[config.mk]
export PLATFORM = asap7
export DESIGN_NAME = urv_decode_flat
export DESIGN_NICKNAME = d
export VERILOG_FILES = /design/src/rtl/urv_decode_if.sv /design/src/rtl/urv_decode.sv /design/src/flat_wrapper.sv
export SDC_FILE = /design/constraint.sdc
export NUM_CORES = 1
export LEC_CHECK = 0
export BUFFER_PORTS_ARGS = -buffer_cell BUFx3_ASAP7_75t_R
export CAP_MARGIN = 20
export CORE_ASPECT_RATIO = 1.75
export CORE_MARGIN = 1.5
export CORE_UTILIZATION = 45
export CORNER = TC
export CTS_BUF_LIST = BUFx8_ASAP7_75t_R
export DETAILED_ROUTE_END_ITERATION = 6
export PLACE_DENSITY_LB_ADDON = 0.15
export REMOVE_ABC_BUFFERS = 1
export SLEW_MARGIN = 20
export SYNTH_ARGS = -nofsm -noshare
export SYNTH_HDL_FRONTEND = slang
export SYNTH_SLANG_ARGS = --single-unit
[constraint.sdc]
# times in ps, capacitances in fF
create_clock -name clk_i -period 350 [get_ports clk_i]
set_clock_uncertainty 10 [all_clocks]
set_input_delay 17.5 -clock clk_i [delete_from_list [all_inputs] [get_ports clk_i]]
set_output_delay 17.5 -clock clk_i [all_outputs]
set_load 2 [all_outputs]
[src/rtl/urv_decode_if.sv]
// Fetch-to-decode and decode-to-execute signal bundle for urv_decode.
// slave = decode stage, master = surrounding pipeline (fetch/execute/regfile).
interface urv_decode_if;
  logic        f_valid_i;
  logic [31:0] f_ir_i;
  logic [31:0] f_pc_i;
  logic        f_stall_o;
  logic        d_stall_i;
  logic        d_kill_i;
  logic [4:0]  rf_rs1_o;
  logic [4:0]  rf_rs2_o;
  logic        d_valid_o;
  logic [31:0] d_pc_o;
  logic [4:0]  d_opcode_o;
  logic [2:0]  d_fun_o;
  logic        d_fun7_o;
  logic [4:0]  d_rs1_o;
  logic [4:0]  d_rs2_o;
  logic [4:0]  d_rd_o;
  logic [31:0] d_imm_o;
  logic        d_is_load_o;
  logic        d_is_store_o;
  logic        d_is_branch_o;
  logic        d_is_mul_o;
  logic        d_illegal_o;

  modport slave (
    input  f_valid_i, f_ir_i, f_pc_i, d_stall_i, d_kill_i,
    output f_stall_o, rf_rs1_o, rf_rs2_o, d_valid_o, d_pc_o, d_opcode_o,
           d_fun_o, d_fun7_o, d_rs1_o, d_rs2_o, d_rd_o, d_imm_o,
           d_is_load_o, d_is_store_o, d_is_branch_o, d_is_mul_o, d_illegal_o
  );

  modport master (
    output f_valid_i, f_ir_i, f_pc_i, d_stall_i, d_kill_i,
    input  f_stall_o, rf_rs1_o, rf_rs2_o, d_valid_o, d_pc_o, d_opcode_o,
           d_fun_o, d_fun7_o, d_rs1_o, d_rs2_o, d_rd_o, d_imm_o,
           d_is_load_o, d_is_store_o, d_is_branch_o, d_is_mul_o, d_illegal_o
  );
endinterface

[src/rtl/urv_decode.sv]
// uRV decode stage: registers decoded fields and inserts one bubble on load-use.
// Optional RV32M decode enabled by defining URV_DECODE_MULDIV_EN.
module urv_decode #(
  parameter bit g_load_interlock = 1'b1
) (
  input  logic clk_i,
  input  logic rst_i,
  urv_decode_if.slave bus
);
  localparam logic [4:0] OPC_LOAD    = 5'b00000;
  localparam logic [4:0] OPC_MISCMEM = 5'b00011;
  localparam logic [4:0] OPC_OPIMM   = 5'b00100;
  localparam logic [4:0] OPC_AUIPC   = 5'b00101;
  localparam logic [4:0] OPC_STORE   = 5'b01000;
  localparam logic [4:0] OPC_OP      = 5'b01100;
  localparam logic [4:0] OPC_LUI     = 5'b01101;
  localparam logic [4:0] OPC_BRANCH  = 5'b11000;
  localparam logic [4:0] OPC_JALR    = 5'b11001;
  localparam logic [4:0] OPC_JAL     = 5'b11011;
  localparam logic [4:0] OPC_SYSTEM  = 5'b11100;

  localparam logic [0:0] ST_RUN    = 1'b0;
  localparam logic [0:0] ST_BUBBLE = 1'b1;

  logic [31:0] ir;
  logic [4:0]  opc;
  logic        quad_ok, op_m, known, use_rs1, use_rs2;
  logic [31:0] imm_d;
  logic [4:0]  rd_d;
  logic        is_load_d, is_store_d, is_branch_d, is_mul_d, illegal_d;
  logic        rs_match, hazard;

  logic [0:0]  state_q;
  logic        d_valid_q, d_fun7_q;
  logic [31:0] d_pc_q, d_imm_q;
  logic [4:0]  d_opcode_q, d_rs1_q, d_rs2_q, d_rd_q;
  logic [2:0]  d_fun_q;
  logic        d_is_load_q, d_is_store_q, d_is_branch_q, d_is_mul_q, d_illegal_q;

  assign ir      = bus.f_ir_i;
  assign opc     = ir[6:2];
  assign quad_ok = (ir[1:0] == 2'b11);
  assign op_m    = (opc == OPC_OP) && (ir[31:25] == 7'b0000001);

  always_comb begin
    imm_d   = '0;
    known   = 1'b0;
    use_rs1 = 1'b0;
    use_rs2 = 1'b0;
    case (opc)
      OPC_LUI, OPC_AUIPC: begin
        imm_d = {ir[31:12], 12'b0};
        known = 1'b1;
      end
      OPC_JAL: begin
        imm_d = {{11{ir[31]}}, ir[31], ir[19:12], ir[20], ir[30:21], 1'b0};
        known = 1'b1;
      end
      OPC_JALR, OPC_LOAD, OPC_OPIMM: begin
        imm_d   = {{20{ir[31]}}, ir[31:20]};
        known   = 1'b1;
        use_rs1 = 1'b1;
      end
      OPC_BRANCH: begin
        imm_d   = {{19{ir[31]}}, ir[31], ir[7], ir[30:25], ir[11:8], 1'b0};
        known   = 1'b1;
        use_rs1 = 1'b1;
        use_rs2 = 1'b1;
      end
      OPC_STORE: begin
        imm_d   = {{20{ir[31]}}, ir[31:25], ir[11:7]};
        known   = 1'b1;
        use_rs1 = 1'b1;
        use_rs2 = 1'b1;
      end
      OPC_OP: begin
        known   = 1'b1;
        use_rs1 = 1'b1;
        use_rs2 = 1'b1;
      end
      OPC_SYSTEM, OPC_MISCMEM: known = 1'b1;
      default: known = 1'b0;
    endcase
  end

  // Class flags require a 32-bit encoding so compressed-looking words never trigger a hazard
  assign is_load_d   = quad_ok && (opc == OPC_LOAD);
  assign is_store_d  = quad_ok && (opc == OPC_STORE);
  assign is_branch_d = quad_ok && ((opc == OPC_BRANCH) || (opc == OPC_JAL) || (opc == OPC_JALR));
  assign rd_d        = ((opc == OPC_STORE) || (opc == OPC_BRANCH)) ? 5'd0 : ir[11:7];
`ifdef URV_DECODE_MULDIV_EN
  assign is_mul_d  = quad_ok && op_m;
  assign illegal_d = !quad_ok || !known;
`else
  assign is_mul_d  = 1'b0;
  assign illegal_d = !quad_ok || !known || op_m;
`endif

  assign rs_match = (use_rs1 && (ir[19:15] == d_rd_q)) || (use_rs2 && (ir[24:20] == d_rd_q));
  assign hazard   = g_load_interlock && (state_q == ST_RUN) && d_valid_q && d_is_load_q &&
                    (d_rd_q != 5'd0) && bus.f_valid_i && rs_match &&
                    !bus.d_stall_i && !bus.d_kill_i;

  always_ff @(posedge clk_i) begin
    if (rst_i) begin
      state_q       <= ST_RUN;
      d_valid_q     <= 1'b0;
      d_pc_q        <= '0;
      d_opcode_q    <= '0;
      d_fun_q       <= '0;
      d_fun7_q      <= 1'b0;
      d_rs1_q       <= '0;
      d_rs2_q       <= '0;
      d_rd_q        <= '0;
      d_imm_q       <= '0;
      d_is_load_q   <= 1'b0;
      d_is_store_q  <= 1'b0;
      d_is_branch_q <= 1'b0;
      d_is_mul_q    <= 1'b0;
      d_illegal_q   <= 1'b0;
    end else if (bus.d_kill_i) begin
      state_q   <= ST_RUN;
      d_valid_q <= 1'b0;
    end else if (!bus.d_stall_i) begin
      if (hazard) begin
        state_q   <= ST_BUBBLE;
        d_valid_q <= 1'b0;
      end else begin
        // BUBBLE always returns to RUN here and accepts the instruction fetch held
        state_q       <= ST_RUN;
        d_valid_q     <= bus.f_valid_i;
        d_pc_q        <= bus.f_pc_i;
        d_opcode_q    <= opc;
        d_fun_q       <= ir[14:12];
        d_fun7_q      <= ir[30];
        d_rs1_q       <= ir[19:15];
        d_rs2_q       <= ir[24:20];
        d_rd_q        <= rd_d;
        d_imm_q       <= imm_d;
        d_is_load_q   <= is_load_d;
        d_is_store_q  <= is_store_d;
        d_is_branch_q <= is_branch_d;
        d_is_mul_q    <= is_mul_d;
        d_illegal_q   <= illegal_d;
      end
    end
  end

  assign bus.f_stall_o     = bus.d_stall_i | hazard;
  assign bus.rf_rs1_o      = ir[19:15];
  assign bus.rf_rs2_o      = ir[24:20];
  assign bus.d_valid_o     = d_valid_q;
  assign bus.d_pc_o        = d_pc_q;
  assign bus.d_opcode_o    = d_opcode_q;
  assign bus.d_fun_o       = d_fun_q;
  assign bus.d_fun7_o      = d_fun7_q;
  assign bus.d_rs1_o       = d_rs1_q;
  assign bus.d_rs2_o       = d_rs2_q;
  assign bus.d_rd_o        = d_rd_q;
  assign bus.d_imm_o       = d_imm_q;
  assign bus.d_is_load_o   = d_is_load_q;
  assign bus.d_is_store_o  = d_is_store_q;
  assign bus.d_is_branch_o = d_is_branch_q;
  assign bus.d_is_mul_o    = d_is_mul_q;
  assign bus.d_illegal_o   = d_illegal_q;
endmodule

[src/flat_wrapper.sv]
// flat-port wrapper written by rule: the top's interface ports become plain ports
module urv_decode_flat 
#(
  parameter bit g_load_interlock = 1'b1
)
  (clk_i, rst_i, bus_f_valid_i, bus_f_ir_i, bus_f_pc_i, bus_d_stall_i, bus_d_kill_i, bus_f_stall_o, bus_rf_rs1_o, bus_rf_rs2_o, bus_d_valid_o, bus_d_pc_o, bus_d_opcode_o, bus_d_fun_o, bus_d_fun7_o, bus_d_rs1_o, bus_d_rs2_o, bus_d_rd_o, bus_d_imm_o, bus_d_is_load_o, bus_d_is_store_o, bus_d_is_branch_o, bus_d_is_mul_o, bus_d_illegal_o);
  urv_decode_if bus_i ();
  input  logic clk_i;
  input  logic rst_i;
  input wire logic [$bits(bus_i.f_valid_i)-1:0] bus_f_valid_i;
  input wire logic [$bits(bus_i.f_ir_i)-1:0] bus_f_ir_i;
  input wire logic [$bits(bus_i.f_pc_i)-1:0] bus_f_pc_i;
  input wire logic [$bits(bus_i.d_stall_i)-1:0] bus_d_stall_i;
  input wire logic [$bits(bus_i.d_kill_i)-1:0] bus_d_kill_i;
  output wire logic [$bits(bus_i.f_stall_o)-1:0] bus_f_stall_o;
  output wire logic [$bits(bus_i.rf_rs1_o)-1:0] bus_rf_rs1_o;
  output wire logic [$bits(bus_i.rf_rs2_o)-1:0] bus_rf_rs2_o;
  output wire logic [$bits(bus_i.d_valid_o)-1:0] bus_d_valid_o;
  output wire logic [$bits(bus_i.d_pc_o)-1:0] bus_d_pc_o;
  output wire logic [$bits(bus_i.d_opcode_o)-1:0] bus_d_opcode_o;
  output wire logic [$bits(bus_i.d_fun_o)-1:0] bus_d_fun_o;
  output wire logic [$bits(bus_i.d_fun7_o)-1:0] bus_d_fun7_o;
  output wire logic [$bits(bus_i.d_rs1_o)-1:0] bus_d_rs1_o;
  output wire logic [$bits(bus_i.d_rs2_o)-1:0] bus_d_rs2_o;
  output wire logic [$bits(bus_i.d_rd_o)-1:0] bus_d_rd_o;
  output wire logic [$bits(bus_i.d_imm_o)-1:0] bus_d_imm_o;
  output wire logic [$bits(bus_i.d_is_load_o)-1:0] bus_d_is_load_o;
  output wire logic [$bits(bus_i.d_is_store_o)-1:0] bus_d_is_store_o;
  output wire logic [$bits(bus_i.d_is_branch_o)-1:0] bus_d_is_branch_o;
  output wire logic [$bits(bus_i.d_is_mul_o)-1:0] bus_d_is_mul_o;
  output wire logic [$bits(bus_i.d_illegal_o)-1:0] bus_d_illegal_o;
  assign bus_i.f_valid_i = bus_f_valid_i;
  assign bus_i.f_ir_i = bus_f_ir_i;
  assign bus_i.f_pc_i = bus_f_pc_i;
  assign bus_i.d_stall_i = bus_d_stall_i;
  assign bus_i.d_kill_i = bus_d_kill_i;
  assign bus_f_stall_o = bus_i.f_stall_o;
  assign bus_rf_rs1_o = bus_i.rf_rs1_o;
  assign bus_rf_rs2_o = bus_i.rf_rs2_o;
  assign bus_d_valid_o = bus_i.d_valid_o;
  assign bus_d_pc_o = bus_i.d_pc_o;
  assign bus_d_opcode_o = bus_i.d_opcode_o;
  assign bus_d_fun_o = bus_i.d_fun_o;
  assign bus_d_fun7_o = bus_i.d_fun7_o;
  assign bus_d_rs1_o = bus_i.d_rs1_o;
  assign bus_d_rs2_o = bus_i.d_rs2_o;
  assign bus_d_rd_o = bus_i.d_rd_o;
  assign bus_d_imm_o = bus_i.d_imm_o;
  assign bus_d_is_load_o = bus_i.d_is_load_o;
  assign bus_d_is_store_o = bus_i.d_is_store_o;
  assign bus_d_is_branch_o = bus_i.d_is_branch_o;
  assign bus_d_is_mul_o = bus_i.d_is_mul_o;
  assign bus_d_illegal_o = bus_i.d_illegal_o;
  urv_decode #(.g_load_interlock(g_load_interlock)) u_core (.clk_i(clk_i), .rst_i(rst_i), .bus(bus_i));
endmodule
==> metrics, run 1 <==
Final Cell Area 87.6 um2; worst-skew pair later-pin latency 55 ps; H-tree depth 3; fin. max-slew vios 0; critical path capture point type flip-flop; drt pass-1 iters 4; Power Dens Cells around 8000 nW/um2; crit path DAT around 380 ps; Die X 12.1 um; Worst Path Max Fanout 42; # DRC 0; RSZ-0062 raised after global routing yes; number of vias per cell roughly 6.3; antenna viol nets, final 0; maximum clock path buffer count 2; layout cell share with drive strength beyond 1 between 50 and 60%; synth warn 1; async set-reset flop share out of synthesis 0%; leakage 83.1 nW; CTS buffer count 9; f_max 2890 MHz; utilization of the core after routing 61.7%; Routed WL 1.72 mm; CORE AREA between 100 and 150 um2; # diodes 0; die area between 200 and 250 um2; Mapped Cells 517; CTS tree done; Worst EP required roughly 380 ps; final setup vio count 0; # clock sinks 94; commonest non-fill, non-tap cell in the layout BUFx3; Initial Util 46.2%; PnR worst setup slack 3.99 ps; vias in the first global route 5,101; Crit path buffers/inverters 1; Tcrit/Tclk final between 90% and 100%; Distinct cells, synth 30; initial drt markers 141; CP Class reg -> reg; slowest stage delay, CP 63 ps; Top delay family on crit path simple AND/OR/NAND/NOR gates; GP Congestion approximately 0.53; Rows 58; I/O pin cnt between 150 and 200; MaxCap Viol Count 0; DR vias approximately 5,300; synthesized flop and latch total 94; Peak VDD IR ~0.0026 V; relative slew slack 58.9%; dpl ws -1.98 ps; PortBufs 172; post-synthesis cell area 65.6 um2; startpoint types flip-flop; CTS root buf BUFx8; GRT Overall Usage just under 9%; sequential area share after synthesis a little over two fifths; Area after DPL 81.9 um2; Clock transition at path regs 20 ps; critical-path cell list XOR2x2 -> AND5x1 -> AND4x1 -> AO221x2 -> BUFx10 -> OR2x2 -> OA211x2; Critical-path top delay cell DFFHQNx1; post-DP HPWL 1.32 mm; status finished, final reports clean; Final Power 0.000715 W; final net count 787; Worst Max-Slew Pin Slew 132 ps; gr ovfl total 0; Hold Slack 1.89 ps; first-pass GRT wire length about 2.7 mm; pin count of the biggest net entering global routing 43; Avg WL per Cell 2.05 um; HP Class in -> reg; Die Y 19.0 um; top_reg_cell synth DFFHQNx1; most frequent cells in the layout BUFx3 (187), INVx1 (108), DFFHQNx1 (94); Final Hold Vio Count 0; minimum clock period 346 ps; syn_area_per_cell 0.127 um2; Synth-to-Final Area Change 33.5%
-- worst register-to-register path, delay by kind of cell (launching register included) --
family / cells / stage delay [ps]
AOI/OAI and AO/OA: 2 / 65
xor gates and xnor gates: 1 / 41
buffers and inverters: 1 / 33
DFF: 1 / 63
and+or+nand+nor: 3 / 121
-- state kept, by name, summed over array words and instances (netlist names), 3 cells and up --
signal and count:
u_core.bus.d_rs2_o 5, u_core.bus.d_rd_o 5, u_core.bus.d_fun_o 3, u_core.bus.d_rs1_o 5, u_core.bus.d_imm_o 32, u_core.bus.d_pc_o 32
u_core.bus.d_opcode_o 5
-- kinds of logic after synthesis --
kind of cell | after synthesis | share of synthesized area (%)
compound gates | 109 | 21.8
xor+xnor | 10 | 2.44
other cells | 1 | 0.0667
flops | 94 | 41.8
buf+inv | 158 | 13.9
simple gates | 145 | 20.0
-- per-stage QoR --
| step | setup TNS (ps) | std cells |
|---|---|---|
| after floorplan | -20227 | 469 |
| after global placement | 0 | 777 |
| after detailed placement | -8.05 | 777 |
| after CTS | 0 | 837 |
| after global routing | -3.48 | 838 |
| final | 0 | 838 |
-- worst paths after layout --
check / start / end / slack [ps] / cells after the start
setup / recovery: u_core.bus.d_rd_o[2] / u_core.bus.d_pc_o[22] / 4 / 7
hold / removal: bus_f_ir_i[13] / u_core.bus.d_imm_o[13] / 2 / 4
setup reg to reg: u_core.bus.d_rd_o[2] / u_core.bus.d_pc_o[22] / 4 / 7
hold reg to reg: u_core.bus.d_illegal_o / u_core.bus.d_illegal_o / 49 / 1
-- layer usage --
metal	up-vias	GRT usage (%)	wire, um
M1	2101	-	-
M6	0	0	0
M4	91	3.79	165
M7	-	0	0
M5	0	2.92	76
M3	307	20.0	907
M2	2769	16.4	566
-- area by class of cell --
cell class | instances | area, um2
tie | 1 | 0.0437
sequential | 94 | 27.4
clock buffer | 9 | 1.57
tap | 116 | 3.38
clock inverter | 6 | 0.481
inverter | 110 | 4.86
timing repair buffer | 238 | 20.7
fill | 808 | 54.5
multi-input combinational | 264 | 29.1
-- synth_stat cells, drive strengths merged (3+ instances only) --
cell      n  area share, %
AND2      4           0.53
AND3     18            2.4
AND4      6           0.93
AND5      4           0.71
AO21     14            1.9
AO221     6            1.3
AO32      3           0.53
AOI221   20            6.2
BUF      48            6.5
DFFHQN   94             42
INV     110            7.4
NAND2    39            5.2
NOR2      6           0.89
OA21      4           0.62
OA211    57             10
OR2      47            6.3
OR3       9            1.2
OR4      10            1.6
XOR2     10            2.4
-- power by group --
group	switching [W]	internal [W]	leakage (nW)
registers	0.00000795	0.000340	21.1
clock network	0.000114	0.0000954	2.69
logic	0.0000740	0.0000846	59.3
total	0.000196	0.000520	83.1
-- repair_timing --
action | 4_1_cts | 5_1_grt
endpoints found under the hold margin | 36 | 0
resized for setup | 1 | 2
gates cloned | 0 | 0
setup buffers | 0 | 1
endpoints found under the setup margin | 8 | 16
hold buffers | 45 | 0
(Power assumes the default switching activity.)
==> run 2, diff against run 1 <==
--- a/config.mk
+++ b/config.mk
@@ -7,7 +7,6 @@
 export LEC_CHECK = 0
 export BUFFER_PORTS_ARGS = -buffer_cell BUFx3_ASAP7_75t_R
 export CAP_MARGIN = 20
-export CORE_ASPECT_RATIO = 1.75
 export CORE_MARGIN = 1.5
 export CORE_UTILIZATION = 45
 export CORNER = TC
==> metrics, run 2 (same netlist as run 1, synthesis figures left out) <==
slowest stage delay, CP between 60 and 70 ps; Hold Slack 2.85 ps; Area after DPL 80.4 um2; RSZ-0062 raised after global routing yes; Final Cell Area slightly below 90 um2; Avg WL per Cell 2.08 um; status finished, final reports clean; leakage around 84 nW; Crit path buffers/inverters 2; Routed WL roughly 1.7 mm; Worst EP required 379 ps; Initial Util 45.9%; CORE AREA 143 um2; Rows 44; CP Class reg -> reg; Tcrit/Tclk final 99.3%; startpoint types flip-flop; layout cell share with drive strength beyond 1 approximately 53%; number of vias per cell 6.62; Critical-path top delay cell DFFHQNx1; f_max 2880 MHz; final setup vio count 0; utilization of the core after routing ~60%; hold wc startpoint bus_f_ir_i[29]; H-tree depth 3; antenna viol nets, final 0; final net count 784; drt pass-1 iters 2; CTS buffer count 9; commonest non-fill, non-tap cell in the layout BUFx3; non-filler cells, final 808; depth of the worst register-to-register path 8; Worst Max-Slew Pin Slew 122 ps; Die X 15.1 um; # clock sinks 94; hold path depth 5; Synth-to-Final Area Change 33.1%; CTS tree done; GP Congestion 0.567; internal reg-to-reg setup slack 3 ps; HP Class in -> reg; relative slew slack about three fifths; first-pass GRT wire length 2.55 mm; vias in the first global route 5,045; fin. max-slew vios 0; Peak VDD IR 0.00234 V; critical-path cell list XOR2x2 -> AND5x1 -> AND4x1 -> AO221x2 -> BUFx10 -> BUFx6f -> NAND2x1 -> AOI21x1; Top delay family on crit path simple AND/OR/NAND/NOR gates; die area ~230 um2; Critical R2R Launch u_core.bus.d_rd_o[2]; # DRC 0; Worst Path Max Fanout 36; critical path capture point type flip-flop; PortBufs around 170; crit path DAT 376 ps; I/O pin cnt 174; WHS Endpoint u_core.bus.d_imm_o[9]; FF-to-FF End u_core.bus.d_is_load_o; CTS root buf BUFx8; Power Dens Cells ~8300 nW/um2; Clock transition at path regs 18 ps; maximum clock path buffer count 2; most frequent cells in the layout BUFx3 (179), INVx1 (107), DFFHQNx1 (94); MaxCap Viol Count 0; minimum clock period approximately 350 ps; Die Y 15.1 um; worst-skew pair later-pin latency 54 ps; dpl cells 739; # diodes 0; GRT Overall Usage about 8.7%; initial drt markers 135; pin count of the biggest net entering global routing 64; DR vias roughly 5,300; Final Hold Vio Count 0; post-DP HPWL 1.22 mm; gr ovfl total 0
[run 2: worst max-delay path by stage]
stage	from	to	slack (ps)	cells past startpoint
2_1_floorplan	u_core.bus.d_rd_o[1]	u_core.bus.d_imm_o[12]	-249	6
3_3_place_gp	u_core.bus.d_rd_o[1]	u_core.bus.d_imm_o[14]	0.2	7
3_5_place_dp	u_core.bus.d_rd_o[1]	u_core.bus.d_imm_o[18]	-6	7
4_1_cts	u_core.bus.d_rd_o[1]	u_core.bus.d_is_load_o	0.6	8
5_1_grt	u_core.bus.d_rd_o[2]	u_core.bus.d_is_load_o	-4	8
6_report	u_core.bus.d_rd_o[2]	u_core.bus.d_is_load_o	3	8
[run 2: what timing repair did]
action                                  4_1_cts  5_1_grt
endpoints found under the setup margin        8       23
gates resized for setup                       1        4
hold endpoints to repair                     36        0
cloned                                        0        3
pin swaps                                     0        1
setup buffers                                 0        3
hold buffers                                 47        0
[run 2: report_power, final]
part           internal (W)  total (W)  switching, W
registers          0.000340   0.000348    0.00000786
clock network      0.000110   0.000216      0.000105
logic             0.0000863   0.000161     0.0000743
total              0.000537   0.000724      0.000187
[run 2: through the flow]
stage	setup WS [ps]	total power, W	TNS, ps
2_1_floorplan	-249	0.000437	-20227
3_3_place_gp	0.204	0.000506	0
3_5_place_dp	-5.91	0.000507	-43.3
4_1_cts	0.637	0.000726	0
5_1_grt	-3.66	0.000745	-3.66
6_report	2.52	0.000724	0
[run 2: final cells by class]
cell class | instances | area (um2)
Clock buffer | 11 | 1.92
Inverter | 110 | 4.87
Fill cell | 787 | 55.7
Timing Repair Buffer | 234 | 21.0
Clock inverter | 5 | 0.292
Tie cell | 1 | 0.0437
Tap cell | 88 | 2.57
Sequential cell | 94 | 27.4
Multi-Input combinational cell | 265 | 29.2
[run 2: tightest hold or removal path, stage by stage]
cell and delay, ps:
BUFx2 15, BUFx3 18, INVx1 7, OR4x1 15, NAND2x1 8
[run 2: layer usage]
metal,up-vias,routed length [um],GRT usage [%]
M1,2098,-,-
M2,2817,688,19.6
M3,337,742,16.0
M4,96,153,3.22
M5,0,96,3.75
M6,0,0,0
M7,-,0,0
==> run 3, diff against run 2 <==
--- a/config.mk
+++ b/config.mk
@@ -12,7 +12,7 @@
 export CORNER = TC
 export CTS_BUF_LIST = BUFx8_ASAP7_75t_R
 export DETAILED_ROUTE_END_ITERATION = 6
-export PLACE_DENSITY_LB_ADDON = 0.15
+export PLACE_DENSITY = 0.76
 export REMOVE_ABC_BUFFERS = 1
 export SLEW_MARGIN = 20
 export SYNTH_ARGS = -nofsm -noshare
==> metrics, run 3 (same netlist as run 1, synthesis figures left out) <==
crit path DAT around 370 ps; die area between 200 and 250 um2; critical path capture point type flip-flop; # DRC 0; Routed WL around 1.7 mm; Top delay family on crit path simple AND/OR/NAND/NOR gates; dpl ws 5.73 ps; Synth-to-Final Area Change 33.3%; Rows 44; GRT Overall Usage roughly 9%; Die Y 15.1 um; PnR worst setup slack about 4.6 ps; Tcrit/Tclk final 98.7%; slowest stage delay, CP 64 ps; critical-path cell list XOR2x2 -> AND5x1 -> AND4x1 -> AOI221x1 -> BUFx6f -> BUFx6f -> AND5x1 -> AOI211x1; first-pass GRT wire length between 2 and 3 mm; H-tree depth 3; Clock transition at path regs between 15 and 20 ps; GP Congestion 0.617; maximum clock path buffer count 2; antenna viol nets, final 0; minimum clock period 345 ps; number of vias per cell 6.62; Area after DPL 80.9 um2; CTS root buf BUFx8; vias in the first global route 5,067; worst-skew pair later-pin latency 55 ps; CORE AREA 143 um2; # clock sinks 94; HP Class in -> reg; post-DP HPWL 1.26 mm; DR vias 5,405; final net count 793; leakage 84.0 nW; Worst Path Max Fanout 24; relative slew slack between 50% and 60%; Crit path buffers/inverters 2; Final Hold Vio Count 0; Peak VDD IR around 0.0024 V; gr ovfl total 0; PortBufs 172; startpoint types flip-flop; I/O pin cnt roughly 170; Initial Util between 40% and 50%; CP Class reg -> reg; Avg WL per Cell 2.07 um; Worst Max-Slew Pin Slew between 150 and 200 ps; Final Cell Area 87.5 um2; CTS tree done; MaxCap Viol Count 0; sum of negative setup slack 0 ps; Die X 15.1 um; drt pass-1 iters 4; layout cell share with drive strength beyond 1 53.4%; Worst EP required between 300 and 400 ps; status finished, final reports clean; initial drt markers 131; CTS buffer count 9; fin. max-slew vios 0; f_max 2900 MHz; Final Power between 0.0007 and 0.0008 W; Critical-path top delay cell DFFHQNx1; pin count of the biggest net entering global routing 51; commonest non-fill, non-tap cell in the layout BUFx3; # diodes 0; Power Dens Cells 8370 nW/um2; final setup vio count 0; most frequent cells in the layout BUFx3 (187), INVx1 (107), DFFHQNx1 (94); RSZ-0062 raised after global routing yes
run 3: cell types whose count changed in the layout (fill, tap and decap cells not counted):
cell	previous run	this run
BUFx3	179	187
BUFx2	47	48
BUFx16f	2	0
BUFx24	1	0
INVx2	7	4
BUFx10	2	1
INVx3	1	2
INVx5	0	1
BUFx6f	3	7
OA21x2	5	4
INVx4	0	1
BUFx4	0	1
run 3: area by class of cell:
| type | count | area [um2] |
|---|---|---|
| multi-input combinational | 264 | 29.1 |
| sequential | 94 | 27.4 |
| inverter | 110 | 4.86 |
| tie | 1 | 0.0437 |
| tap | 88 | 2.57 |
| clock buffer | 11 | 1.92 |
| timing repair buffer | 244 | 21.2 |
| clock inverter | 5 | 0.394 |
| fill | 765 | 55.6 |
run 3: metal layers:
metal	track usage, %	vias up	wire, um
M1	-	2114	-
M2	19.4	2796	651
M3	16.8	383	770
M4	3.08	112	173
M5	3.65	0	95
M6	0	0	0
M7	0	-	0
run 3: metrics by stage:
stage	hold slack (ps)	std cells	util, %
2_1_floorplan	2.21	469	-
3_3_place_gp	34.9	747	56.6
3_5_place_dp	36.6	747	56.6
4_1_cts	0.0287	811	60.7
5_1_grt	1.29	817	61.1
6_report	1.86	817	61.1
run 3: final timing paths:
path	startpoint	to	slack (ps)	cells after the start
max	u_core.bus.d_rd_o[2]	u_core.bus.d_illegal_o	5	8
min reg2reg	u_core.bus.d_illegal_o	u_core.bus.d_illegal_o	49	1
min	bus_f_ir_i[1]	u_core.bus.d_is_load_o	2	4
max reg2reg	u_core.bus.d_rd_o[2]	u_core.bus.d_illegal_o	5	8
run 3: timing repair:
action	CTS	global route
gates cloned	0	1
gates resized for setup	1	2
endpoints found under the hold margin	36	0
hold buffers	48	0
pin swaps	0	5
setup buffers	0	5
setup endpoints to repair	1	45
run 3: worst reg2reg max path: stages, from the launching register on:
cell	delay [ps]
DFFHQNx1	64
XOR2x2	40
AND5x1	41
AND4x1	40
AOI221x1	30
BUFx6f	30
BUFx6f	28
AND5x1	33
AOI211x1	14
run 3: power breakdown:
group	leakage, nW	internal, W	switching (W)
combinational	59.8	0.0000856	0.0000744
clock	3.06	0.000113	0.000112
sequential	21.1	0.000340	0.00000783
